Note: the PDK is modified. The flow below ran on IHP SG13G2 with a modified .lib file, in which the cells' delays, pin capacitances and power were randomly rescaled. The results are therefore not those of the original IHP SG13G2. The other PDK files (.lef, .gds, wire RC) are unchanged.

<file path="src/rtl/rtlola_sum_monitor.sv">
// Two-stage stream monitor: stage 1 captures a synchronous input event,
// stage 2 evaluates the sum, running sum and previous running sum.
module rtlola_sum_monitor (
    input  logic        clk,
    input  logic        rst,
    input  logic        en,
    input  logic [63:0] input_0,
    input  logic        new_input_0,
    input  logic [63:0] input_1,
    input  logic        new_input_1,
    output logic [63:0] output_0,
    output logic        output_0_aktv,
    output logic [63:0] output_1,
    output logic        output_1_aktv,
    output logic [63:0] output_2,
    output logic        output_2_aktv
);

    logic [63:0] r_a;
    logic [63:0] r_b;
    logic        r_valid1;
    logic [63:0] r_sum;
    logic [63:0] r_out0;
    logic [63:0] r_out1;
    logic [63:0] r_out2;
    logic        r_aktv;

    logic        w_event;
    logic [63:0] w_o0;
    logic [63:0] w_sum_next;

    // An event needs both streams new in the same cycle; lone strobes are dropped.
    assign w_event    = new_input_0 & new_input_1;
    assign w_o0       = r_a + r_b;
    assign w_sum_next = r_sum + w_o0;

    // NOTE: every register here is written with <= so all stage-2 terms read
    // the pre-edge values of stage 1 and S, giving true one-event-per-cycle pipelining.
    always_ff @(posedge clk) begin
        if (rst) begin
            r_a      <= '0;
            r_b      <= '0;
            r_valid1 <= 1'b0;
            r_sum    <= '0;
            r_out0   <= '0;
            r_out1   <= '0;
            r_out2   <= '0;
            r_aktv   <= 1'b0;
        end else if (en) begin
            r_valid1 <= w_event;
            if (w_event) begin
                r_a <= input_0;
                r_b <= input_1;
            end
            r_aktv <= r_valid1;
            if (r_valid1) begin
                r_out0 <= w_o0;
                r_out1 <= w_sum_next;
                r_out2 <= r_sum;
                r_sum  <= w_sum_next;
            end
        end
    end

    assign output_0      = r_out0;
    assign output_1      = r_out1;
    assign output_2      = r_out2;
    assign output_0_aktv = r_aktv;
    assign output_1_aktv = r_aktv;
    assign output_2_aktv = r_aktv;

endmodule

</file>
<file path="config.mk">
export PLATFORM = ihp-sg13g2
export DESIGN_NAME = rtlola_sum_monitor
export DESIGN_NICKNAME = d
export VERILOG_FILES = /design/src/rtl/rtlola_sum_monitor.sv
export SDC_FILE = /design/constraint.sdc
export NUM_CORES = 1
export LEC_CHECK = 0
export ABC_CLOCK_PERIOD_IN_PS = 13300
export BUFFER_PORTS_ARGS = -buffer_cell sg13g2_buf_2
export CAP_MARGIN = 10
export CORE_MARGIN = 20
export CORE_UTILIZATION = 35
export DETAILED_ROUTE_END_ITERATION = 7
export GPL_TIMING_DRIVEN = 0
export LIB_FILES = /design/modified/sg13g2_stdcell_typ_1p20V_25C.lib
export PLACE_DENSITY = 0.52
export SLEW_MARGIN = 30
export SYNTH_ARGS = -nofsm -noshare
export SYNTH_HDL_FRONTEND = slang
export SYNTH_SLANG_ARGS = --single-unit
export TNS_END_PERCENT = 5
</file>
<file path="constraint.sdc">
create_clock -name clk -period 13.3 [get_ports clk]
set_clock_uncertainty 0.05 [all_clocks]
set_input_delay 2.66 -clock clk [delete_from_list [all_inputs] [get_ports clk]]
set_output_delay 2.66 -clock clk [all_outputs]
set_load 0.02 [all_outputs]
</file>
<file path="ihp-sg13g2_excerpts/config.mk">
# Some lines of ihp-sg13g2/config.mk
# A value set with ?= is a default, which the design's own settings replace.
export DONT_USE_CELLS += \
sg13g2_lgcp_1 \
sg13g2_sighold \
sg13g2_slgcp_1 \
sg13g2_dfrbp_2
export IO_PLACER_V ?= Metal2
export IO_PLACER_H ?= Metal3
export CORE_MARGIN ?= 17.5
export PLACE_DENSITY ?= 0.65
export MIN_ROUTING_LAYER    ?= Metal2
export MAX_ROUTING_LAYER    ?= Metal5
</file>
<file path="ihp-sg13g2_excerpts/tech.lef">
# Some lines of ihp-sg13g2/lef/sg13g2_tech.lef
LAYER Metal2
  TYPE ROUTING ;
  DIRECTION VERTICAL ;
  PITCH 0.48 ;
  WIDTH 0.20 ;
END Metal2
LAYER Metal3
  TYPE ROUTING ;
  DIRECTION HORIZONTAL ;
  PITCH 0.42 ;
  WIDTH 0.20 ;
END Metal3
LAYER Metal4
  TYPE ROUTING ;
  DIRECTION VERTICAL ;
  PITCH 0.48 ;
  WIDTH 0.20 ;
END Metal4
LAYER Metal5
  TYPE ROUTING ;
  DIRECTION HORIZONTAL ;
  PITCH 0.42 ;
  WIDTH 0.20 ;
END Metal5
# Some lines of ihp-sg13g2/lef/sg13g2_stdcell.lef
SITE CoreSite
  CLASS CORE ;
  SIZE 0.48 BY 3.78 ;
END CoreSite
</file>
<file path="ihp-sg13g2_excerpts/setRC.tcl">
# Some lines of ihp-sg13g2/setRC.tcl
# Resistance in kohm and capacitance in pF, per um of wire. Final timing uses extracted values instead.
set_layer_rc -layer Metal2 -resistance 2.53519E-03 -capacitance 1.69121E-04
set_layer_rc -layer Metal3 -resistance 1.54329E-03 -capacitance 1.82832E-04
set_layer_rc -layer Metal4 -resistance 6.31424E-04 -capacitance 1.66454E-04
set_layer_rc -layer Metal5 -resistance 6.84051E-04 -capacitance 8.57431E-05
set_wire_rc -signal -resistance 2.07259E-03 -capacitance 1.73072E-04
set_wire_rc -clock -resistance 2.48603E-03 -capacitance 1.44812E-04
</file>
<file path="ihp-sg13g2_excerpts/modified/cells.lib">
/* modified .lib: these are not the original PDK's values */
/* Excerpt of the modified library that the flow read. Cells: for some kinds of gate, the type with
   the most total area after synthesis of the first run. Some cells of the worst setup path after
   synthesis of the first run are included. Delay tables are given for some arcs of that path, cut
   to the rows and columns near its slews and loads. Of an arc's conditions, only those that set its
   delay on the path are kept. Further tables are examples, with their first few index points only.
   Everything else is left out. */
/* /design/modified/sg13g2_stdcell_typ_1p20V_25C.lib (modified) */
library (sg13g2_stdcell_typ_1p20V_25C) {
  delay_model : table_lookup;
  capacitive_load_unit (1,pf);
  leakage_power_unit : "1pW";
  time_unit : "1ns";
  voltage_unit : "1V";
  nom_voltage : 1.2;
  power_lut_template (POWER_7x7ds1) {
    variable_1 : input_transition_time;
    variable_2 : total_output_net_capacitance;
  }
  lu_table_template (TIMING_DELAY_7x7ds1) {
    variable_1 : input_net_transition;
    variable_2 : total_output_net_capacitance;
  }
  power_lut_template (passive_POWER_7x1ds1) {
    variable_1 : input_transition_time;
  }
  cell (sg13g2_a21oi_1) {
    area : 9.072;
    cell_leakage_power : 84.713;
    pin (Y) {
      direction : "output";
      function : "!((A1*A2)+B1)";
      internal_power () {
        related_pin : "B1";
        rise_power (POWER_7x7ds1) {
          index_1 ("0.0186, 0.0966, 0.174");
          index_2 ("0.001, 0.0234, 0.039");
          values ( \
            "0.0020284, 0.00243311, 0.00239577", \
            "0.00197463, 0.00220801, 0.00225145", \
            "0.00211392, 0.00213877, 0.00219259" \
          );
        }
      }
    }
    pin (A1) {
      direction : "input";
      capacitance : 0.00213988;
      rise_capacitance : 0.00212;
      fall_capacitance : 0.00215976;
    }
    pin (A2) {
      direction : "input";
      capacitance : 0.00216514;
      rise_capacitance : 0.00219803;
      fall_capacitance : 0.00213224;
    }
    pin (B1) {
      direction : "input";
      capacitance : 0.00204359;
      rise_capacitance : 0.00209365;
      fall_capacitance : 0.00199353;
    }
  }
  cell (sg13g2_a221oi_1) {
    area : 14.5152;
    pin (Y) {
      direction : "output";
      function : "!((A1*A2)+(B1*B2)+C1)";
      timing () {
        related_pin : "B2";
        timing_sense : negative_unate;
        timing_type : combinational;
        when : "(A1 * !A2 * B1 * !C1)";
        cell_fall (TIMING_DELAY_7x7ds1) {
          index_1 ("0.0186, 0.0966, 0.174");
          index_2 ("0.001, 0.0234");
          values ( \
            "0.0653516, 0.18937", \
            "0.104809, 0.238577", \
            "0.131557, 0.281291" \
          );
        }
      }
    }
    pin (A1) {
      direction : "input";
      capacitance : 0.00210625;
      rise_capacitance : 0.00208829;
      fall_capacitance : 0.00212421;
    }
    pin (A2) {
      direction : "input";
      capacitance : 0.00213175;
      rise_capacitance : 0.00216604;
      fall_capacitance : 0.00209747;
    }
    pin (B1) {
      direction : "input";
      capacitance : 0.00207642;
      rise_capacitance : 0.00207051;
      fall_capacitance : 0.00208232;
    }
    pin (B2) {
      direction : "input";
      capacitance : 0.00214462;
      rise_capacitance : 0.00219053;
      fall_capacitance : 0.00209872;
    }
    pin (C1) {
      direction : "input";
      capacitance : 0.00202769;
      rise_capacitance : 0.00208269;
      fall_capacitance : 0.00197269;
    }
  }
  cell (sg13g2_and2_1) {
    area : 9.072;
    cell_leakage_power : 180.269;
    pin (X) {
      direction : "output";
      function : "(A*B)";
    }
    pin (A) {
      direction : "input";
      capacitance : 0.00241543;
      rise_capacitance : 0.00241715;
      fall_capacitance : 0.0024137;
    }
    pin (B) {
      direction : "input";
      capacitance : 0.00240931;
      rise_capacitance : 0.00246002;
      fall_capacitance : 0.0023586;
    }
  }
  cell (sg13g2_and2_2) {
    area : 10.8864;
    pin (X) {
      direction : "output";
      function : "(A*B)";
      timing () {
        related_pin : "B";
        timing_sense : positive_unate;
        timing_type : combinational;
        cell_rise (TIMING_DELAY_7x7ds1) {
          index_1 ("0.0186, 0.0966");
          index_2 ("0.001, 0.0468");
          values ( \
            "0.154623, 0.29395", \
            "0.214775, 0.355365" \
          );
        }
      }
    }
    pin (A) {
      direction : "input";
      capacitance : 0.00241171;
      rise_capacitance : 0.00241551;
      fall_capacitance : 0.0024079;
    }
    pin (B) {
      direction : "input";
      capacitance : 0.00242556;
      rise_capacitance : 0.00248084;
      fall_capacitance : 0.00237028;
    }
  }
  cell (sg13g2_buf_1) {
    area : 7.2576;
    cell_leakage_power : 140.103;
    pin (X) {
      direction : "output";
      function : "A";
    }
    pin (A) {
      direction : "input";
      capacitance : 0.00217285;
      rise_capacitance : 0.00220102;
      fall_capacitance : 0.00214469;
    }
  }
  cell (sg13g2_buf_2) {
    area : 9.072;
    pin (X) {
      direction : "output";
      function : "A";
      timing () {
        related_pin : "A";
        timing_sense : positive_unate;
        timing_type : combinational;
        cell_fall (TIMING_DELAY_7x7ds1) {
          index_1 ("0.0966, 0.174, 0.3294");
          index_2 ("0.001, 0.0468");
          values ( \
            "0.152806, 0.251434", \
            "0.190256, 0.291874", \
            "0.243089, 0.352178" \
          );
        }
      }
    }
    pin (A) {
      direction : "input";
      capacitance : 0.00251449;
      rise_capacitance : 0.00255648;
      fall_capacitance : 0.0024725;
    }
  }
  cell (sg13g2_dfrbpq_1) {
    area : 48.9888;
    cell_leakage_power : 393.097;
    pin (Q) {
      direction : "output";
      function : "IQ";
      timing () {
        related_pin : "CLK";
        timing_sense : non_unate;
        timing_type : rising_edge;
        cell_rise (TIMING_DELAY_7x7ds1) {
          index_1 ("0.0186, 0.0966");
          index_2 ("0.001, 0.0234");
          values ( \
            "0.284488, 0.403232", \
            "0.352867, 0.472658" \
          );
        }
      }
    }
    pin (CLK) {
      direction : "input";
      capacitance : 0.00191108;
      rise_capacitance : 0.00204885;
      fall_capacitance : 0.00175034;
      internal_power () {
        rise_power (passive_POWER_7x1ds1) {
          index_1 ("0.0186, 0.0966");
          values ( \
            "0.00629668, 0.00607648" \
          );
        }
      }
    }
    pin (D) {
      direction : "input";
      capacitance : 0.000979538;
      rise_capacitance : 0.000972576;
      fall_capacitance : 0.000986507;
    }
    pin (RESET_B) {
      direction : "input";
      capacitance : 0.0035098;
      rise_capacitance : 0.00351665;
      fall_capacitance : 0.00350408;
    }
    ff (IQ,IQN) {
      clear : "RESET_B'";
      clocked_on : "CLK";
      next_state : "D";
    }
  }
  cell (sg13g2_inv_1) {
    area : 5.4432;
    cell_leakage_power : 56.7029;
    pin (Y) {
      direction : "output";
      function : "!(A)";
      timing () {
        related_pin : "A";
        timing_sense : negative_unate;
        timing_type : combinational;
        cell_rise (TIMING_DELAY_7x7ds1) {
          index_1 ("0.0186, 0.0966");
          index_2 ("0.001, 0.0234, 0.039");
          values ( \
            "0.0259115, 0.10697, 0.161453", \
            "0.0501901, 0.160498, 0.217151" \
          );
        }
      }
    }
    pin (A) {
      direction : "input";
      capacitance : 0.0028101;
      rise_capacitance : 0.00286082;
      fall_capacitance : 0.0027594;
    }
  }
  cell (sg13g2_mux2_1) {
    area : 18.144;
    cell_leakage_power : 266.046;
    pin (X) {
      direction : "output";
      function : "(!S*A0)+(S*A1)";
      timing () {
        related_pin : "A0";
        timing_sense : positive_unate;
        timing_type : combinational;
        cell_rise (TIMING_DELAY_7x7ds1) {
          index_1 ("0.0186, 0.0966, 0.174");
          index_2 ("0.001, 0.0234, 0.039");
          values ( \
            "0.145416, 0.275401, 0.357105", \
            "0.210783, 0.34138, 0.423261", \
            "0.255264, 0.387505, 0.46965" \
          );
        }
      }
    }
    pin (A0) {
      direction : "input";
      capacitance : 0.00239127;
      rise_capacitance : 0.00242779;
      fall_capacitance : 0.00235475;
    }
    pin (A1) {
      direction : "input";
      capacitance : 0.00248076;
      rise_capacitance : 0.00251713;
      fall_capacitance : 0.0024444;
    }
    pin (S) {
      direction : "input";
      capacitance : 0.00434327;
      rise_capacitance : 0.00438307;
      fall_capacitance : 0.00430347;
    }
  }
  cell (sg13g2_nand2_1) {
    area : 7.2576;
    cell_leakage_power : 91.8075;
    pin (Y) {
      direction : "output";
      function : "!(A*B)";
      internal_power () {
        related_pin : "B";
        rise_power (POWER_7x7ds1) {
          index_1 ("0.0186, 0.0966, 0.174");
          index_2 ("0.001, 0.0234, 0.039");
          values ( \
            "0.00136189, 0.00146489, 0.00144766", \
            "0.00125538, 0.00136985, 0.00137348", \
            "0.0013366, 0.0013268, 0.00135271" \
          );
        }
      }
    }
    pin (A) {
      direction : "input";
      capacitance : 0.00271277;
      rise_capacitance : 0.00275198;
      fall_capacitance : 0.00267357;
    }
    pin (B) {
      direction : "input";
      capacitance : 0.00279943;
      rise_capacitance : 0.00291027;
      fall_capacitance : 0.00268859;
    }
  }
  cell (sg13g2_nand4_1) {
    area : 10.8864;
    pin (Y) {
      direction : "output";
      function : "!(A*B*C*D)";
      timing () {
        related_pin : "B";
        timing_sense : negative_unate;
        timing_type : combinational;
        cell_fall (TIMING_DELAY_7x7ds1) {
          index_1 ("0.0186, 0.0966");
          index_2 ("0.001, 0.0234, 0.039");
          values ( \
            "0.0911657, 0.318973, 0.475561", \
            "0.124294, 0.359968, 0.517324" \
          );
        }
      }
    }
    pin (A) {
      direction : "input";
      capacitance : 0.00269877;
      rise_capacitance : 0.00272832;
      fall_capacitance : 0.00266921;
    }
    pin (B) {
      direction : "input";
      capacitance : 0.00282972;
      rise_capacitance : 0.00292056;
      fall_capacitance : 0.00273887;
    }
    pin (C) {
      direction : "input";
      capacitance : 0.00284733;
      rise_capacitance : 0.00295011;
      fall_capacitance : 0.00274454;
    }
    pin (D) {
      direction : "input";
      capacitance : 0.00281938;
      rise_capacitance : 0.00293399;
      fall_capacitance : 0.00270477;
    }
  }
  cell (sg13g2_nor2_1) {
    area : 7.2576;
    cell_leakage_power : 86.2404;
    pin (Y) {
      direction : "output";
      function : "!(A+B)";
    }
    pin (A) {
      direction : "input";
      capacitance : 0.0022501;
      rise_capacitance : 0.00222901;
      fall_capacitance : 0.00227119;
    }
    pin (B) {
      direction : "input";
      capacitance : 0.0021601;
      rise_capacitance : 0.00221465;
      fall_capacitance : 0.00210555;
    }
  }
  cell (sg13g2_nor2_2) {
    area : 10.8864;
    pin (Y) {
      direction : "output";
      function : "!(A+B)";
      timing () {
        related_pin : "B";
        timing_sense : negative_unate;
        timing_type : combinational;
        cell_rise (TIMING_DELAY_7x7ds1) {
          index_1 ("0.0186, 0.0966, 0.174");
          index_2 ("0.001, 0.0234");
          values ( \
            "0.0546672, 0.174798", \
            "0.0907894, 0.234506", \
            "0.109377, 0.284439" \
          );
        }
      }
    }
    pin (A) {
      direction : "input";
      capacitance : 0.00429446;
      rise_capacitance : 0.00426062;
      fall_capacitance : 0.00432829;
    }
    pin (B) {
      direction : "input";
      capacitance : 0.0041472;
      rise_capacitance : 0.00425583;
      fall_capacitance : 0.00403856;
    }
  }
  cell (sg13g2_o21ai_1) {
    area : 9.072;
    cell_leakage_power : 158.3;
    pin (Y) {
      direction : "output";
      function : "!((A1+A2)*B1)";
      timing () {
        related_pin : "A1";
        timing_sense : negative_unate;
        timing_type : combinational;
        cell_rise (TIMING_DELAY_7x7ds1) {
          index_1 ("0.0186, 0.0966, 0.174");
          index_2 ("0.001, 0.0234");
          values ( \
            "0.0875624, 0.292951", \
            "0.124906, 0.335402", \
            "0.149188, 0.371732" \
          );
        }
      }
    }
    pin (A1) {
      direction : "input";
      capacitance : 0.00313554;
      rise_capacitance : 0.00322169;
      fall_capacitance : 0.0030494;
    }
    pin (A2) {
      direction : "input";
      capacitance : 0.00310676;
      rise_capacitance : 0.00328061;
      fall_capacitance : 0.0029329;
    }
    pin (B1) {
      direction : "input";
      capacitance : 0.00298496;
      rise_capacitance : 0.00306865;
      fall_capacitance : 0.00290127;
    }
  }
  cell (sg13g2_or2_1) {
    area : 9.072;
    cell_leakage_power : 141.321;
    pin (X) {
      direction : "output";
      function : "(A+B)";
      timing () {
        related_pin : "A";
        timing_sense : positive_unate;
        timing_type : combinational;
        cell_rise (TIMING_DELAY_7x7ds1) {
          index_1 ("0.0186, 0.0966");
          index_2 ("0.001, 0.0234, 0.039");
          values ( \
            "0.060876, 0.132128, 0.179036", \
            "0.101013, 0.17283, 0.219795" \
          );
        }
      }
    }
    pin (A) {
      direction : "input";
      capacitance : 0.00185156;
      rise_capacitance : 0.00184448;
      fall_capacitance : 0.00185864;
    }
    pin (B) {
      direction : "input";
      capacitance : 0.00172284;
      rise_capacitance : 0.00176172;
      fall_capacitance : 0.00168395;
    }
  }
  cell (sg13g2_tiehi) {
    area : 7.2576;
    cell_leakage_power : 51.6788;
    pin (L_HI) {
      direction : "output";
      function : "1";
    }
  }
  cell (sg13g2_xnor2_1) {
    area : 14.5152;
    cell_leakage_power : 161.657;
    pin (Y) {
      direction : "output";
      function : "!(A^B)";
      timing () {
        related_pin : "B";
        timing_sense : positive_unate;
        timing_type : combinational;
        when : "A";
        cell_fall (TIMING_DELAY_7x7ds1) {
          index_1 ("0.0186, 0.0966, 0.174");
          index_2 ("0.001, 0.0234");
          values ( \
            "0.10719, 0.243153", \
            "0.154897, 0.294455", \
            "0.185875, 0.327156" \
          );
        }
      }
    }
    pin (A) {
      direction : "input";
      capacitance : 0.00573423;
      rise_capacitance : 0.00576808;
      fall_capacitance : 0.00570037;
    }
    pin (B) {
      direction : "input";
      capacitance : 0.00519008;
      rise_capacitance : 0.0052118;
      fall_capacitance : 0.00516835;
    }
  }
}
</file>
The following results are with the modified .lib, not the original.
* Use of the excerpt's cells after synthesis of the first run
** Cells by type
- dfrbpq_1 :: number 322, area 15774.4 µm²
- nand2_1 :: number 579, area 4202.2 µm²
- a21oi_1 :: number 374, area 3392.9 µm²
- xnor2_1 :: number 205, area 2975.6 µm²
- nor2_1 :: number 354, area 2569.2 µm²
- buf_1 :: number 294, area 2133.7 µm²
- o21ai_1 :: number 152, area 1378.9 µm²
- a221oi_1 :: number 51, area 740.3 µm²
- buf_2 :: number 62, area 562.5 µm²
- inv_1 :: number 98, area 533.4 µm²
- and2_1 :: number 56, area 508.0 µm²
- or2_1 :: number 44, area 399.2 µm²
- nand4_1 :: number 21, area 228.6 µm²
- mux2_1 :: number 5, area 90.7 µm²
- nor2_2 :: number 5, area 54.4 µm²
- and2_2 :: number 1, area 10.9 µm²
- tiehi :: number 1, area 7.3 µm²
- types not in the excerpt (22) :: number 448, area 5325.8 µm²
- total :: number 3072, area 40888.0 µm²

* Cell delays on the worst setup path before layout of the first run
No wires, ideal clock.
** Launch
- Path type :: flip-flop to flip-flop
- Clock arrival at the launching flip-flop :: 0.0000 ns
** Arcs
- dfrbpq_1 :: arc CLK -> Q, edge in and out rise -> rise, input transition 0.0000 ns, fanout 1, output load 0.0166 pF, arc delay 0.3509 ns
- buf_16 :: arc A -> X, edge in and out rise -> rise, input transition 0.1405 ns, fanout 5, output load 0.0166 pF, arc delay 0.1737 ns
- and2_2 :: arc B -> X, edge in and out rise -> rise, input transition 0.0380 ns, fanout 2, output load 0.0044 pF, arc delay 0.1799 ns
- a221oi_1 :: arc B2 -> Y, edge in and out rise -> fall, input transition 0.0522 ns, fanout 1, output load 0.0034 pF, arc delay 0.0961 ns
- buf_4 :: arc A -> X, edge in and out fall -> fall, input transition 0.0964 ns, fanout 8, output load 0.0207 pF, arc delay 0.1784 ns
- o21ai_1 :: arc A1 -> Y, edge in and out fall -> rise, input transition 0.0520 ns, fanout 1, output load 0.0026 pF, arc delay 0.1180 ns
- buf_2 :: arc A -> X, edge in and out rise -> rise, input transition 0.0879 ns, fanout 4, output load 0.0108 pF, arc delay 0.1641 ns
- nand4_1 :: arc B -> Y, edge in and out rise -> fall, input transition 0.0575 ns, fanout 1, output load 0.0034 pF, arc delay 0.1326 ns
- buf_4 :: arc A -> X, edge in and out fall -> fall, input transition 0.1079 ns, fanout 6, output load 0.0154 pF, arc delay 0.1784 ns
- and3_2 :: arc A -> X, edge in and out fall -> fall, input transition 0.0470 ns, fanout 1, output load 0.0081 pF, arc delay 0.1746 ns
- buf_8 :: arc A -> X, edge in and out fall -> fall, input transition 0.0546 ns, fanout 5, output load 0.0132 pF, arc delay 0.1327 ns
- o21ai_1 :: arc A1 -> Y, edge in and out fall -> rise, input transition 0.0343 ns, fanout 3, output load 0.0124 pF, arc delay 0.2002 ns
- [... 16 more ...]
- buf_4 :: arc A -> X, edge in and out fall -> fall, input transition 0.1140 ns, fanout 4, output load 0.0097 pF, arc delay 0.1751 ns
- a21o_1 :: arc A2 -> X, edge in and out fall -> fall, input transition 0.0412 ns, fanout 1, output load 0.0020 pF, arc delay 0.1472 ns
- a21o_1 :: arc A2 -> X, edge in and out fall -> fall, input transition 0.0346 ns, fanout 1, output load 0.0021 pF, arc delay 0.1444 ns
- a21oi_1 :: arc A2 -> Y, edge in and out fall -> rise, input transition 0.0336 ns, fanout 2, output load 0.0042 pF, arc delay 0.1039 ns
- a221oi_1 :: arc C1 -> Y, edge in and out rise -> fall, input transition 0.1063 ns, fanout 1, output load 0.0025 pF, arc delay 0.0746 ns
- buf_2 :: arc A -> X, edge in and out fall -> fall, input transition 0.1378 ns, fanout 3, output load 0.0084 pF, arc delay 0.1888 ns
- o21ai_1 :: arc A1 -> Y, edge in and out fall -> rise, input transition 0.0482 ns, fanout 1, output load 0.0022 pF, arc delay 0.1134 ns
- a22oi_1 :: arc B1 -> Y, edge in and out rise -> fall, input transition 0.0872 ns, fanout 2, output load 0.0049 pF, arc delay 0.1049 ns
- o21ai_1 :: arc A1 -> Y, edge in and out fall -> rise, input transition 0.1021 ns, fanout 1, output load 0.0044 pF, arc delay 0.1585 ns
- a21oi_2 :: arc A2 -> Y, edge in and out rise -> fall, input transition 0.1180 ns, fanout 1, output load 0.0052 pF, arc delay 0.1097 ns
- xnor2_1 :: arc B -> Y, edge in and out fall -> fall, input transition 0.0601 ns, fanout 1, output load 0.0040 pF, arc delay 0.1512 ns
- nor2_2 :: arc B -> Y, edge in and out fall -> rise, input transition 0.0973 ns, fanout 1, output load 0.0010 pF, arc delay 0.0908 ns
** At the end point
- Data arrival time :: 6.4782 ns
- Data required time :: 13.0113 ns
- Path slack :: 6.5331 ns

The following results are with the modified .lib, not the original.
==> results of run 1 <==
-- worst paths after layout --
check / startpoint / end / slack (ns)
min reg2reg: output_2[48] / output_2[48] / 0.46
max: r_b[9] / output_1[63] / 4.51
min: output_2[48] / output_2[48] / 0.46
max reg2reg: r_b[9] / output_1[63] / 4.51
-- synthesized netlist by cell type (all sizes together) --
cell    number
nand2      579
buf        393
a21oi      380
nor2       359
dfrbpq     322
xnor2      205
o21ai      152
inv         99
nor3        73
a21o        58
and2        57
a221oi      51
xor2        50
nand3       44
or2         44
a22oi       34
nand2b      27
nor4        25
nand4       21
nor2b       19
or3         19
nand3b      18
and3        17
and4        14
or4          6
mux2         5
tiehi        1
-- cell type report --
class,instances,area (µm²)
Clock inverter,1,10.9
Tie cell,322,2340
Antenna cell,2,10.9
Inverter,99,544
Clock buffer,57,2590
Fill cell,7409,65200
Timing Repair Buffer,444,3810
Multi-Input combinational cell,2257,21200
Sequential cell,322,15800
Buffer,393,3330
-- where the power goes --
part / switching, mW / internal [mW] / total (mW)
Combinational: 0.0991 / 0.0394 / 0.139
Sequential: 0.00378 / 0.756 / 0.760
Clock: 0.294 / 0.377 / 0.675
Total: 0.397 / 1.17 / 1.57
-- cell usage in the layout (no fill, tap or decap), types with 18 or more instances in the layout --
cell type,n
nand3b_1,18
nor2b_1,19
buf_2,387
a22oi_1,34
tiehi,322
nor2_1,354
or2_1,44
xor2_1,50
nor3_1,71
and2_1,56
inv_1,98
or3_1,19
nor4_1,23
a21oi_1,374
a21o_1,58
buf_16,58
o21ai_1,152
nand2_1,579
nand3_1,44
nand4_1,21
dfrbpq_1,322
buf_4,29
buf_1,413
a221oi_1,51
xnor2_1,205
nand2b_1,27
-- state kept, by name, summed over array words and instances (netlist names) --
register and cells:
output_1 64, output_0 64, r_b 64, output_2 64, r_a 64, output_0_aktv 1, r_valid1 1
-- cells by family after synthesis --
| logic type | after synthesis | synth area share (%) |
|---|---|---|
| and+or+nand+nor | 1322 | 26.3 |
| DFF | 322 | 38.6 |
| xor gates and xnor gates | 255 | 9.05 |
| muxes | 5 | 0.222 |
| AOI/OAI and AO/OA | 675 | 16.4 |
| other | 1 | 0.0177 |
| buffers and inverters | 492 | 9.47 |
-- layer usage --
layer   global-route usage (%)  routed length [µm]  up-vias
Metal5                       0                  18        -
Metal4                   0.131                2660       10
Metal3                    18.4               57700      340
Metal2                    23.3               58000     9842
Metal1                       -                   -    11600
-- worst max-delay path: cells and delay by family, from the launching register on --
family                    cells  cell delay [ns]
xor gates and xnor gates      3             0.74
DFF                           1             0.33
AOI/OAI and AO/OA            16             2.85
buffers and inverters        11             2.38
and+or+nand+nor               9             2.16
==> flow_metrics.tcl, run 1 <==
set metrics [dict create \
    core_area_um2 115000 \
    finish.instance_area_um2 49600 \
    routed_wirelength_mm 118 \
    drive_gt1_share_pct 12.9 \
    netlist_top_cells_area "dfrbpq_1 39%, nand2_1 10%, a21oi_1 8.3%" \
    maxSlewViolCount 0 \
    taps 0 \
    hp-class "flop to flop" \
    cts.sinks 322 \
    fin_crit_sh_pct 66.1 \
    port_buffers 325 \
    vias_per_cell 5.59 \
    dp.cells 3837 \
    areaGrowthSynthToFinish_pct 21.4 \
    rsz0062_at_grt "no" \
    drtIter0Drc 985 \
    postLayoutSetupSlackWorst_ns 4.51 \
    dr.pass1.iters 4 \
    grt_pass1_vias 22200 \
    reg2reg_depth 39 \
    antenna_found_initial 2 \
    syn_inst 3072 \
    h-tree-depth 3 \
    fin_util_pct 43.2 \
    slowest_stage "o21ai_1" \
    status "finished with violations" \
    start_util_pct 35.6 \
    synth_top_area_share_pct 38.6 \
    clk_path_buf_depth 3 \
    grt_overflow_total 0 \
    synth_top_area_cell "dfrbpq_1" \
    cts_buffers 50 \
    instances_no_fill 3897 \
    holdBufCountCts 0 \
    num_rows 89 \
    drv_fanout 1 \
    io-pin-count 328 \
    tightestPinTransition_ns 1.14 \
    max-slew-margin-rel_pct 54.5 \
    ant_nets 0 \
    dieArea_um2 146000 \
    path_class "flop to flop" \
    timing.setup.tns_ns 0 \
    fin_crit_ns 8.79 \
    worstPathArrival_ns 8.98 \
    max_stage_delay_ns 0.43 \
    dpl.hpwl_mm 98.8 \
    dp_slack_ns 4.59 \
    crit_path_frequent_cell "o21ai_1" \
    route.vias.total 21800 \
    whs_path_depth 2 \
    die_y_um 382 \
    cts_resized 0 \
    drc 0 \
    ys_seq_area_share_pct 38.6 \
    power_density_nw_per_um2 31.7 \
    cts_setup_buffers 0 \
    yosysWarnings 1 \
    grt_usage_pct 10.3 \
    cts_tree "done" \
    finalHoldViolations 0 \
    synth-seq-cells 322 \
    worstSetupEndpointType "flop" \
    synthDistinctLibCells 39 \
    cp-start-kind "flop" \
    violations "fanout limit" \
    routedWlPerCell_um 30.4 \
    nets 4022 \
    cts_root_buf "buf_16" \
    power.leakage_nw 3860 \
    clock_latency_ns 0.50 \
    maxCapViolations 0 \
    grt_pass1_wl_mm 171 \
    die_x_um 382 \
    cp_data_required_time_ns 13.50 \
    max_freq_mhz 114 \
    setup_viol 0 \
    crit_fanout 8 \
    fin_hold_ws_ns 0.457 \
    gp_congestion 0.566 \
    netlist_area_um2 40900 \
    avgSynthCellArea_um2 13.3 \
    vdd_drop_max_mv 1.53 \
    place_area_um2 47000 \
    path_clk_slew_ns 0.04 \
    grt_max_degree 9 \
    finalPower_mw 1.57 \
]
Note: power is estimated with default switching activity, not from simulation.
==> run 2: changes to the inputs <==
ABC_CLOCK_PERIOD_IN_PS = 9100   (was 13300)
clock period = 9.1 ns   (was 13.3 ns; I/O delays follow)
The following results are with the modified .lib, not the original.
==> flow_metrics.tcl, run 2 (synthesized netlist as in run 1, its figures left out) <==
set metrics [dict create \
    status "finished, final reports clean" \
    cts_root_buf "buf_16" \
    h-tree-depth 3 \
    grt_pass1_wl_mm 171 \
    vias_per_cell 5.61 \
    taps 0 \
    cp-start-kind "flop" \
    clock_latency_ns 0.50 \
    worstPathArrival_ns 8.64 \
    grt_max_degree 9 \
    ant_nets 0 \
    nets 4029 \
    finalHoldViolations 0 \
    reg2reg_to "output_1[63]" \
    core_area_um2 115000 \
    path_class "flop to flop" \
    areaGrowthSynthToFinish_pct 21.7 \
    route.vias.total 21900 \
    rrSetupSlack_ns 0.65 \
    path_clk_slew_ns 0.04 \
    min-delay-start "output_2[48]" \
    timing.setup.tns_ns 0 \
    fill_cells 7412 \
    die_y_um 382 \
    whs_path_depth 2 \
    cp_data_required_time_ns 9.28 \
    worst-path-buf-inv 13 \
    setup_viol 0 \
    layout_commonest_cell "nand2_1" \
    reg2reg_from "r_b[9]" \
    p_switching_mw 0.578 \
    grt_usage_pct 10.3 \
    min_to "output_2[48]" \
    clkPwrFrac_pct 42.8 \
    antenna_found_initial 2 \
    comb_power_share_pct 8.8 \
    die_x_um 382 \
    clk_path_buf_depth 3 \
    max_freq_mhz 118 \
    vdd_drop_max_mv 2.22 \
    gp_congestion 0.566 \
    drv_fanout 0 \
    power_density_nw_per_um2 46.1 \
    cp_top_family "compound AO/OA/AOI/OAI gates" \
    dr.pass1.iters 5 \
    max-slew-margin-rel_pct 56.6 \
    crit_fanout 8 \
    power_frac_seq_pct 48.4 \
    fin_util_pct 43.3 \
    routed_wirelength_mm 118 \
    power.leakage_nw 3860 \
    crit_path_frequent_cell "o21ai_1" \
    swShare_pct 25.2 \
    routedWlPerCell_um 30.3 \
    instances_no_fill 3902 \
    cts_tree "done" \
    num_rows 89 \
    start_util_pct 35.6 \
    fin_crit_ns 8.45 \
    grt_pass1_vias 22200 \
    hp-class "flop to flop" \
    dp.cells 3837 \
    diodes 0 \
    maxSlewViolCount 0 \
    fin_crit_sh_pct 92.9 \
    drive_gt1_share_pct 13.0 \
    p_int_mw 1.71 \
    io-pin-count 328 \
    max_stage_delay_ns 0.33 \
    layout_common_cells "579 x nand2_1, 417 x buf_1, 389 x buf_2" \
    worstSetupEndpointType "flop" \
    slowest_stage "dfrbpq_1" \
    dieArea_um2 146000 \
    grt_overflow_total 0 \
    drtIter0Drc 1014 \
    dpl.hpwl_mm 98.8 \
    tightestPinTransition_ns 1.09 \
    cts.sinks 322 \
    reg2reg_depth 41 \
    port_buffers 325 \
    maxCapViolations 0 \
    drc 0 \
    cts_buffers 50 \
]
==> run 2: worst reg2reg max path, delay by kind of cell, from the launching register on <==
| kind | cells | stage delay [ns] |
|---|---|---|
| flops | 1 | 0.33 |
| xor+xnor | 2 | 0.39 |
| compound gates | 19 | 3.44 |
| simple gates | 7 | 1.34 |
| buf+inv | 13 | 2.65 |
==> run 2: how the worst max path moves through the flow <==
stage | from | end | slack [ns] | cells after the start
CTS | r_b[9] | output_1[63] | 0.31 | 39
global placement | r_a[25] | output_1[63] | 0.59 | 36
finish | r_b[9] | output_1[63] | 0.65 | 41
floorplan | r_a[0] | output_1[63] | 2.33 | 39
global route | r_b[9] | output_1[63] | -0.02 | 41
detailed placement | r_b[9] | output_1[63] | 0.39 | 39
==> run 2: metal layers <==
| metal | routed length [µm] | GRT usage (%) | vias to the layer above |
|---|---|---|---|
| Metal4 | 2920 | 0.131 | 12 |
| Metal1 | - | - | 11600 |
| Metal3 | 57600 | 18.4 | 369 |
| Metal5 | 55 | 0 | - |
| Metal2 | 57800 | 23.3 | 9905 |
==> run 2: power groups by stage <==
stage          logic (mW)  clock network (mW)  registers (mW)
4_1_cts             0.204               0.996            1.11
3_5_place_dp        0.203                   0            1.12
2_1_floorplan       0.116                   0            1.13
6_report            0.203               0.983            1.11
3_3_place_gp        0.192                   0            1.12
5_1_grt             0.234                1.05            1.11
==> run 2: area by class of cell <==
class / instances / area, µm² / area share [%]
Multi-Input combinational cell: 2257 / 21300 / 42.8
Sequential cell: 322 / 15800 / 31.7
Timing Repair Buffer: 452 / 3890 / 7.82
Buffer: 392 / 3320 / 6.67
Clock buffer: 57 / 2590 / 5.20
Tie cell: 322 / 2340 / 4.70
Inverter: 99 / 544 / 1.09
Clock inverter: 1 / 10.9 / 0.0219
==> run 2: stage by stage <==
step	cell area, µm²	power (mW)	worst slack (ns)	hold slack (ns)
2_1_floorplan	43200	1.24	2.33	0.439
3_3_place_gp	46200	1.32	0.590	0.438
3_5_place_dp	47000	1.33	0.390	0.446
4_1_cts	49600	2.31	0.307	0.467
5_1_grt	49700	2.39	-0.0187	0.494
6_report	49700	2.30	0.646	0.457
==> run 2: repair_timing <==
| action | in CTS | in global routing |
|---|---|---|
| setup buffers | 0 | 8 |
| hold buffers | 0 | 0 |
| setup endpoints to repair | 0 | 3 |
| gates resized for setup | 0 | 5 |
==> run 3: changes to the inputs <==
CTS_BUF_LIST = sg13g2_buf_16   (was not set)
SETUP_SLACK_MARGIN = 0.5   (was not set)
SKIP_LAST_GASP = 1   (was not set)
The following results are with the modified .lib, not the original.
==> flow_metrics.tcl, run 3 (synthesized netlist as in run 1, its figures left out) <==
set metrics [dict create \
    maxUsedRoutingLayer "Metal5" \
    vias_per_cell 5.56 \
    grt_max_degree 9 \
    cp_data_required_time_ns 9.29 \
    cp-start-kind "flop" \
    routed_wirelength_mm 119 \
    clock_latency_ns 0.50 \
    nets 4059 \
    power_density_nw_per_um2 45.9 \
    start_util_pct 35.6 \
    num_rows 89 \
    cts.sinks 322 \
    cts_tree "done" \
    max_stage_delay_ns 0.35 \
    drive_gt1_share_pct 13.5 \
    max_freq_mhz 125 \
    dpl.hpwl_mm 98.8 \
    postLayoutSetupSlackWorst_ns 1.13 \
    layout_commonest_cell "nand2_1" \
    drtIter0Drc 1012 \
    die_y_um 382 \
    hp-class "flop to flop" \
    tightestPinTransition_ns 1.10 \
    place_area_um2 47000 \
    dr.pass1.iters 4 \
    routedWlPerCell_um 30.2 \
    die_x_um 382 \
    drv_fanout 0 \
    crit_path_frequent_cell "o21ai_1" \
    maxSlewViolCount 0 \
    finalHoldViolations 0 \
    clk_path_buf_depth 3 \
    areaGrowthSynthToFinish_pct 22.5 \
    dieArea_um2 146000 \
    timing.setup.tns_ns 0 \
    h-tree-depth 3 \
    cts_buffers 50 \
    dp.cells 3837 \
    drc 0 \
    grt_pass1_vias 22200 \
    slowest_stage "mux2_1" \
    path_class "flop to flop" \
    route.vias.total 21900 \
    status "finished, final reports clean" \
    path_clk_slew_ns 0.04 \
    grt_overflow_total 0 \
    io-pin-count 328 \
    max-slew-margin-rel_pct 56.3 \
    finalPower_mw 2.30 \
    metal2_length_mm 58.3 \
    fin_crit_sh_pct 87.6 \
    wl_metal3_mm 57.7 \
    grt_usage_pct 10.3 \
    layout_common_cells "579 x nand2_1, 435 x buf_1, 395 x buf_2" \
    crit_fanout 8 \
    grt_pass1_wl_mm 171 \
    vdd_drop_max_mv 2.22 \
    fin_crit_ns 7.97 \
    holdBufCountCts 0 \
    worstSetupEndpointType "flop" \
    fin_util_pct 43.6 \
    antenna_found_initial 2 \
    power.leakage_nw 3840 \
    ant_nets 0 \
    metal4_length_mm 2.77 \
    worstPathArrival_ns 8.16 \
    maxCapViolations 0 \
    fin_hold_ws_ns 0.457 \
    gp_congestion 0.566 \
    core_area_um2 115000 \
    diodes 0 \
    port_buffers 325 \
    taps 0 \
    instances_no_fill 3932 \
    finish.instance_area_um2 50100 \
    rsz0062_at_grt "no" \
    dp_slack_ns 0.390 \
    cts_root_buf "buf_16" \
    setup_viol 0 \
]
-- run 3: cell count changes in the layout (fill, tap and decap cells not counted), sizes merged --
cell,before,now
buf,901,931
-- run 3: worst max-delay path, delay by kind of cell, from the launching register on --
kind,cells,cell delay (ns)
AOI/OAI and AO/OA,17,2.83
buffers and inverters,15,2.78
xor gates and xnor gates,1,0.18
muxes,1,0.35
and+or+nand+nor,8,1.22
DFF,1,0.33
-- run 3: final timing paths --
check | start | cells after the start | slack, ns | end
setup / recovery | r_b[9] | 42 | 1.13 | output_1[63]
hold / removal | output_2[48] | 2 | 0.46 | output_2[48]
setup reg to reg | r_b[9] | 42 | 1.13 | output_1[63]
hold reg to reg | output_2[48] | 2 | 0.46 | output_2[48]
-- run 3: timing repair --
| item | 4_1_cts | 5_1_grt |
|---|---|---|
| setup buffers | 2 | 35 |
| gates resized for setup | 1 | 33 |
| endpoints found under the setup margin | 3 | 4 |
| pin swaps | 1 | 23 |
| cloned | 0 | 0 |
-- run 3: where the power goes --
part	switching, mW	total [mW]	internal, mW
Clock	0.429	0.984	0.552
Sequential	0.00554	1.11	1.10
Combinational	0.146	0.206	0.0593
-- run 3: layer usage --
metal | global-route usage [%] | vias to the layer above
Metal4 | 0.131 | 7
Metal3 | 18.4 | 308
Metal1 | - | 11700
Metal2 | 23.3 | 9901
Metal5 | 0 | -
-- run 3: area by class of cell --
class | instances | area, µm²
sequential | 322 | 15800
fill | 7402 | 64700
buffer | 393 | 3370
clock buffer | 57 | 2590
clock inverter | 1 | 10.9
timing repair buffer | 481 | 4140
tie | 322 | 2340
inverter | 99 | 544
multi-input combinational | 2257 | 21300
